<file path="src/rtl/phys_reg_free_list.sv">
// Physical register free list for rename: one alloc and one release per cycle,
// with flush recovery that rewinds speculative allocations to the committed head.
module phys_reg_free_list #(
  parameter int NUM_PREGS = 128,
  parameter int NUM_AREGS = 32,
  parameter int PREG_W    = $clog2(NUM_PREGS)
) (
  input  logic              clk,
  input  logic              rst,
  input  logic              alloc_req,
  output logic              alloc_valid,
  output logic [PREG_W-1:0] alloc_prd,
  output logic [PREG_W-1:0] free_count,
  input  logic              commit_valid,
  input  logic              commit_has_rd,
  input  logic [PREG_W-1:0] commit_old_prd,
  input  logic              flush,
  output logic              overflow_err
);

  localparam int DEPTH = NUM_PREGS - NUM_AREGS;
  localparam logic [PREG_W-1:0] LAST = PREG_W'(DEPTH - 1);
  localparam logic [PREG_W-1:0] FULL = PREG_W'(DEPTH);

  logic [PREG_W-1:0] entry_q [DEPTH];
  logic [PREG_W-1:0] spec_head_q;
  logic [PREG_W-1:0] commit_head_q;
  logic [PREG_W-1:0] tail_q;
  logic [PREG_W-1:0] count_q;
  logic              overflow_q;

  logic [PREG_W-1:0] spec_head_d;
  logic [PREG_W-1:0] count_d;
  logic [PREG_W-1:0] commit_head_inc;
  logic              full;
  logic              pop;
  logic              rel_req;
  logic              rel;

  function automatic logic [PREG_W-1:0] wrap_inc(
    input logic [PREG_W-1:0] p
  );
    return (p == LAST) ? '0 : p + PREG_W'(1);
  endfunction

  assign full         = (count_q == FULL);
  assign alloc_valid  = (count_q != '0) && !flush;
  assign alloc_prd    = entry_q[spec_head_q];
  assign free_count   = count_q;
  assign overflow_err = overflow_q;

  assign pop     = alloc_req && alloc_valid;
  assign rel_req = commit_valid && commit_has_rd;
  assign rel     = rel_req && !full;

  assign commit_head_inc = wrap_inc(commit_head_q);

  always_comb begin
    spec_head_d = spec_head_q;
    count_d     = count_q;
    unique case (1'b1)
      flush: begin
        spec_head_d = rel ? commit_head_inc : commit_head_q;
        count_d     = FULL;
      end
      pop && !rel: begin
        spec_head_d = wrap_inc(spec_head_q);
        count_d     = count_q - PREG_W'(1);
      end
      pop && rel: begin
        spec_head_d = wrap_inc(spec_head_q);
      end
      rel && !pop: begin
        count_d = count_q + PREG_W'(1);
      end
      default: ;
    endcase
  end

  always_ff @(posedge clk or negedge rst) begin
    if (!rst) begin
      spec_head_q   <= '0;
      commit_head_q <= '0;
      tail_q        <= '0;
      count_q       <= FULL;
      overflow_q    <= 1'b0;
    end else begin
      spec_head_q <= spec_head_d;
      count_q     <= count_d;
      if (rel) begin
        tail_q        <= wrap_inc(tail_q);
        commit_head_q <= commit_head_inc;
      end
      if (rel_req && full) begin
        overflow_q <= 1'b1;
      end
    end
  end

  // Array reset restores the initial P32..P127 ordering.
  always_ff @(posedge clk or negedge rst) begin
    if (!rst) begin
      for (int i = 0; i < DEPTH; i++) begin
        entry_q[i] <= PREG_W'(NUM_AREGS + i);
      end
    end else if (rel) begin
      entry_q[tail_q] <= commit_old_prd;
    end
  end

endmodule

</file>
<file path="config.mk">
export PLATFORM = ihp-sg13g2
export DESIGN_NAME = phys_reg_free_list
export DESIGN_NICKNAME = d
export VERILOG_FILES = /design/src/rtl/phys_reg_free_list.sv
export SDC_FILE = /design/constraint.sdc
export NUM_CORES = 1
export LEC_CHECK = 0
export BUFFER_PORTS_ARGS = -buffer_cell sg13g2_buf_2
export CAP_MARGIN = 30
export CORE_MARGIN = 25
export CORE_UTILIZATION = 50
export DETAILED_ROUTE_END_ITERATION = 7
export GPL_ROUTABILITY_DRIVEN = 0
export PLACE_DENSITY = 0.7
export REMOVE_ABC_BUFFERS = 1
export SYNTH_ARGS = -nofsm -noshare
export SYNTH_HDL_FRONTEND = slang
export SYNTH_SLANG_ARGS = --single-unit
</file>
<file path="constraint.sdc">
create_clock -name clk -period 1.8 [get_ports clk]
set_input_delay 0.36 -clock clk [delete_from_list [all_inputs] [get_ports clk]]
set_output_delay 0.36 -clock clk [all_outputs]
set_load 0.02 [all_outputs]
</file>
==> results of run 1 <==
repair_timing:
action	4_1_cts	5_1_grt
resized for setup	80	43
pin swaps	29	41
hold endpoints to repair	0	0
endpoints found under the setup margin	8	37
setup buffers	11	17
cell usage in the layout (no fill, tap or decap), drive strengths merged, types with 13 or more instances in the layout:
cell type    n
dfrbpq     701
mux2       244
nand2b      20
nor2b       13
inv         92
o21ai      450
and2        45
a21oi      101
nor3        15
nand3       30
a22oi       37
nand4       19
a221oi      15
nand2      555
buf        913
xnor2       14
mux4       153
nor2       106
final cells by class:
type,instances,share of cell area
clock buffer,114,0.07160
inverter,92,0.007670
multi-input combinational,1851,0.3167
sequential,701,0.4776
timing repair buffer,799,0.1264
per-stage QoR:
stage / worst slack [ns] / total power, uW / TNS (ns) / area, sq um
floorplan: -3.940 / 32090 / -50.50 / 57550
global placement: -0.5096 / 36890 / -2.257 / 65540
detailed placement: -0.5941 / 37120 / -2.746 / 65560
CTS: -0.7201 / 51680 / -4.475 / 71430
global route: -0.7727 / 53610 / -4.951 / 71920
finish: -0.6171 / 52310 / -3.862 / 71920
metal layers:
metal	up-vias	GRT usage	routed length (um)
Metal3	1031	0.1748	60870
Metal2	12440	0.2672	69130
Metal5	-	0	290
Metal1	12170	-	-
Metal4	32	0.009077	8240
where the power goes:
part | internal [uW] | switching, uW
registers | 23400 | 708
logic | 7970 | 6340
clock network | 9140 | 4690
total | 40600 | 11700
kinds of logic after synthesis:
| logic type | after synthesis | share of synthesized area |
|---|---|---|
| AO/OA/AOI/OAI | 607 | 0.09259 |
| AND/OR/NAND/NOR | 831 | 0.1070 |
| buffers and inverters | 411 | 0.06825 |
| multiplexers | 397 | 0.1675 |
| XOR/XNOR | 16 | 0.003793 |
| flip-flops | 701 | 0.5609 |
worst paths after layout:
| kind | startpoint | endpoint | depth (start not counted) |
|---|---|---|---|
| min reg2reg | entry_q[112]$_DFFE_PN1P_ | entry_q[112]$_DFFE_PN1P_ | 2 |
| max reg2reg | free_count[3]$_DFFE_PN0P_ | entry_q[41]$_DFFE_PN1P_ | 10 |
| min | commit_old_prd[5] | entry_q[348]$_DFFE_PN0P_ | 2 |
| max in group asynchronous | rst | entry_q[515]$_DFFE_PN1P_ | 4 |
| max | spec_head_q[2]$_DFFE_PN0P_ | alloc_prd[2] | 11 |
| min in group asynchronous | rst | entry_q[86]$_DFFE_PN0P_ | 2 |
state kept, by name (all words and copies together) (netlist names):
| register | cells |
|---|---|
| overflow_err | 1 |
| commit_head_q | 7 |
| spec_head_q | 7 |
| free_count | 7 |
| tail_q | 7 |
| entry_q | 672 |
==> impl_results.md, run 1 <==
* Worst VDD drop at 16.12 mV
* Vias at around 26,000
* Leakage at about 3.7 uW
* Post-synth top cells: dfrbpq_1, nand2_1, o21ai_1
* Fillers at between 5,000 and 6,000
* Failing checks: max-fanout violations, negative setup slack
* Tap Cells at 0
* Ys flop type: dfrbpq_1
* Die width at approximately 400 um
* Max-fanout violation count at 1
* Initial antenna violation count at 0
* WP buf/inv at 6
* Vias in the first global route at 25,920
* Clk buf depth at 3
* Largest delay contributor family on the critical path: buffers and inverters
* Fraction of the yosys area taken by sequential cells at 0.5609
* CP Class: reg2out
* CP Max Fanout at 5
* Core Area at about 120,000 sq um
* Fin crit share at 1.343
* Final routed DRC violation total at 0
* Status: finished with violations
* Die height at 399.9 um
* Final wirelength at around 140,000 um
* Ys Warns at 1
* Syn Area/Cell at between 20 and 25 sq um
* CP max stage cell: nand4_1
* TritonCTS buffer count at 105
* R2R Setup Slk at 0.13 ns
* Yosys top cell by area: dfrbpq_1
* Fin. max-slew vios at 0
* Final setup fails at 7
* Multi-input gate area at 22,780 sq um
* 1st-pass router iterations at 5
* Total GRT Usage at 0.1104
* Reg area at roughly 34,000 sq um
* PortBufs at 28
* Placed cell count at between 3,000 and 4,000
* Hold_buf cts at 0
* Antenna cell count at 0
* Top cell type's share of synthesized area at 0.5609
* Starting DRT DRC Count at 1,741
* Final core utilization at 0.5918
* Post-route ant nets at 0
* Worst setup margin at -0.6171 ns
* Vias per cell at just over 7
* Max-cap violations at 0
* Top cells by area, synth: dfrbpq_1, mux4_1, mux2_1, o21ai_1, nand2_1
* CP required at between 1 and 1.5 ns
* Worst Skew at approximately 0.013 ns
* Post-detail-place hpwl at ~110,000 um
* Mapped Cells at between 2,000 and 3,000
* Root buffer cell: buf_16
* WP data arrival at 2.06 ns
* Yosys cell types at 33
* Worst-Skew Late Latency at around 0.35 ns
* Gr ovfl total at 0
* Synthesis-to-layout area growth at 17.46%
* Num Clock Sinks at between 700 and 800
* First-pass GRT wire length at 204,000 um
* WL/cell at 38.95 um
* Fin. Hold Viols at 0
* Final Net Count at about 3,600
* CTS tree: built
* CP Capture Type: output port
* Share of post-route cells with drive strength above 1 at 0.1541
* Clock period minus worst slack at ~2.4 ns
* Clk slew on worst S/H paths at 0.02 ns
* I/O pin count at 29
* CP Launch Type: register
* PwrDens at approximately 730 nW/um^2
* Post-Syn Area at slightly above 60,000 sq um
* Worst-path cell chain: buf_16 > inv_16 > buf_16 > buf_8 > mux4_1 > a22oi_1 > nand2_2 > a22oi_1 > nand4_1 > buf_4 > buf_8
* H-tree depth at 4
* Max Clk Rate at approximately 0.41 GHz
* Placement Rows at 92
* WHS at 0.2762 ns
* Seq cells post-synth at ~700
* Max incr delay on CP at 0.32 ns
* Pin count of the biggest net entering global routing at 17
* RSZ-0062 raised after global routing: true
* Hold WC Path Type: in2reg
* Finished Layout Cells at around 3,600
* Die Area at ~160,000 sq um
* Slew headroom at 0.8376
* Initial core utilization at 0.5038
* Most frequent cell after synthesis: dfrbpq_1
* Tightest Pin Transition at between 0.4 and 0.5 ns
No activity file was read; power rests on OpenSTA's default activity.
==> run 2: changes to the inputs <==
- SETUP_SLACK_MARGIN: unset -> 0.5
==> impl_results.md, run 2 (synthesized netlist as in run 1, its figures left out) <==
* Comb pwr share at 0.290 (was 0.274)
* Worst VDD drop at 11.36 mV (was 16.12 mV)
* Pre-CTS setup slack at -0.5941 ns (unchanged)
* Max reg flops at 672 (unchanged)
* Final Net Count at 3,695 (was 3,563)
* Tap Cells at 0 (unchanged)
* Metal2 Resource Use GR at 0.2773 (was 0.2672)
* WHS at 0.2788 ns (was 0.2762 ns)
* Slew headroom at 0.8480 (was 0.8376)
* Clock Power Share at 0.259 (was 0.265)
* Final setup fails at 7 (unchanged)
* Num Clock Sinks at 701 (unchanged)
* CP Max Fanout at 6 (was 5)
* Placement Rows at 92 (unchanged)
* Root buffer cell: buf_16 (unchanged)
* Multi-input gate area at 24,210 sq um (was 22,780 sq um)
* Vias at 26,970 (was 25,670)
* Sw Ratio at 0.2306 (was 0.2245)
* Fin. max-slew vios at 0 (unchanged)
* CP Launch Type: register (unchanged)
* Worst hold path startpoint: entry_q[112]$_DFFE_PN1P_ (was commit_old_prd[5])
* WP data arrival at 2.13 ns (was 2.06 ns)
* Leakage at 3.531 uW (was 3.701 uW)
* Metal3 Use GR at 0.1771 (was 0.1748)
* Worst Setup EP: alloc_prd[2] (unchanged)
* First-pass GRT wire length at 209,900 um (was 204,000 um)
* Max-cap violations at 0 (unchanged)
* Switch Pwr at 12,420 uW (was 11,740 uW)
* Wire length on Metal3 at 63,330 um (was 60,870 um)
* Tightest Pin Transition at 0.3812 ns (was 0.4073 ns)
* Core Area at 121,500 sq um (unchanged)
* CP Class: reg2out (unchanged)
* RSZ-0062 raised after global routing: true (unchanged)
* CP required at 1.44 ns (about the same)
* Die height at 399.9 um (unchanged)
* CTS tree: built (unchanged)
* Gr ovfl total at 0 (unchanged)
* Vias per cell at 7.312 (was 7.217)
* Failing checks: max-fanout violations, negative setup slack (unchanged)
* Initial core utilization at 0.5038 (unchanged)
* Die Area at 159,900 sq um (unchanged)
* Setup TNS at -4.468 ns (was -3.862 ns)
* Placed Instance Area at 65,560 sq um (unchanged)
* Hold WC Path Type: reg2reg (was in2reg)
* Max Clk Rate at 0.4012 GHz (was 0.4137 GHz)
* Total GRT Usage at 0.1135 (was 0.1104)
* CP Capture Type: output port (unchanged)
* WL/cell at 40.74 um (was 38.95 um)
* GRT busiest layer: Metal2 (unchanged)
* Antenna cell count at 0 (unchanged)
* Final core utilization at 0.6412 (was 0.5918)
* Launch point of the critical path: spec_head_q[2]$_DFFE_PN0P_ (unchanged)
* Clock period minus worst slack at 2.493 ns (was 2.417 ns)
* Most common cell after layout, fill and taps aside: dfrbpq_1 (unchanged)
* Worst reg2reg path depth at 7 (was 10)
* Fin. Hold Viols at 0 (unchanged)
* Metal4 Routed Length at 12,420 um (was 8240 um)
* Metal4 usage at 0.01031 (was 0.009077)
* Clk slew on worst S/H paths at 0.02 ns (about the same)
* Largest Register: entry_q (unchanged)
* 1st-pass router iterations at 5 (unchanged)
* I/O pin count at 29 (unchanged)
* Synthesis-to-layout area growth at 27.27% (was 17.46%)
* Worst-Skew Late Latency at 0.35 ns (about the same)
* Final routed DRC violation total at 0 (unchanged)
* Final instance area at 77,920 sq um (was 71,920 sq um)
* Worst Skew at 0.01088 ns (was 0.01310 ns)
* Most frequent cells in the layout: dfrbpq_1, o21ai_1, buf_1 (was dfrbpq_1, nand2_1, o21ai_1)
* Fillers at 5,061 (was 5,744)
* Clk buf depth at 3 (unchanged)
* Hold_buf cts at 0 (unchanged)
* Vias in the first global route at 26,400 (was 25,920)
* Share of post-route cells with drive strength above 1 at 0.2941 (was 0.1541)
* H-tree depth at 4 (unchanged)
* PwrDens at 691.1 nW/um^2 (was 727.3 nW/um^2)
* Post-detail-place hpwl at 105,300 um (unchanged)
* Internal Pwr Total at 41,430 uW (was 40,560 uW)
* Worst setup margin at -0.6925 ns (was -0.6171 ns)
* Initial antenna violation count at 0 (unchanged)
* Post-route ant nets at 0 (unchanged)
* Worst reg2reg endpoint: entry_q[560]$_DFFE_PN1P_ (was entry_q[41]$_DFFE_PN1P_)
* PortBufs at 28 (unchanged)
* Final wirelength at 150,300 um (was 138,500 um)
* Metal2 Wirelength at 74,330 um (was 69,130 um)
* Worst flop-to-flop path startpoint: tail_q[3]$_DFFE_PN0P_ (was free_count[3]$_DFFE_PN0P_)
* Max-fanout violation count at 1 (unchanged)
* Pin count of the biggest net entering global routing at 17 (unchanged)
* Fin crit share at 1.385 (was 1.343)
* Status: finished with violations (unchanged)
* TritonCTS buffer count at 105 (unchanged)
* Die width at 399.9 um (unchanged)
* Seq pwr share at 0.451 (was 0.462)
* Starting DRT DRC Count at 2,097 (was 1,741)
* R2R Setup Slk at 0.25 ns (was 0.13 ns)
* Reg area at 34,360 sq um (was 34,350 sq um)
-- run 2: per-layer routing --
metal   up-vias  share of wire
Metal1    12430              -
Metal2    13110           0.49
Metal3     1401           0.42
Metal4       36          0.083
Metal5        -         0.0014
-- run 2: how the worst min path moves through the flow --
stage / cells past startpoint / to
6_report: 2 / entry_q[112]$_DFFE_PN1P_
5_1_grt: 2 / entry_q[168]$_DFFE_PN1P_
4_1_cts: 2 / entry_q[20]$_DFFE_PN1P_
3_5_place_dp: 2 / entry_q[63]$_DFFE_PN0P_
3_3_place_gp: 2 / entry_q[649]$_DFFE_PN1P_
2_1_floorplan: 2 / entry_q[457]$_DFFE_PN1P_
-- run 2: cell type report --
type,instances,area share
clock buffers,114,0.06608
repair buffers,931,0.1754
flip-flops and latches,701,0.4410
multi-input cells,1851,0.3107
inverters,92,0.006822
-- run 2: critical path, cell delays in order, from the launching register on --
cell      delay (ns)
dfrbpq_2        0.23
buf_16          0.11
inv_8           0.04
buf_16          0.08
buf_1           0.11
mux4_1          0.17
a22oi_1         0.12
nand2_2         0.10
a22oi_1         0.24
nand4_1         0.34
buf_4           0.16
buf_8           0.08
-- run 2: power by group through the flow --
stage / Clock [uW] / Sequential [uW] / Combinational (uW)
final: 13900 / 24300 / 15600
after global routing: 14400 / 24400 / 16200
after CTS: 13800 / 24200 / 14400
after detailed placement: 0 / 24300 / 12800
after global placement: 0 / 24200 / 12700
after floorplan: 0 / 24800 / 7300
-- run 2: metrics by stage --
stage                     total power [uW]  cells
final                                53850   3689
after global routing                 55030   3689
after CTS                            52440   3611
after global placement               36890   3414
after floorplan                      32090   2644
after detailed placement             37120   3416
-- run 2: what timing repair did --
item                                    CTS  global route
gates resized for setup                 517           433
gates cloned                              0             0
setup buffers                            81            78
endpoints found under the setup margin  707           690
pin swaps                                80            74
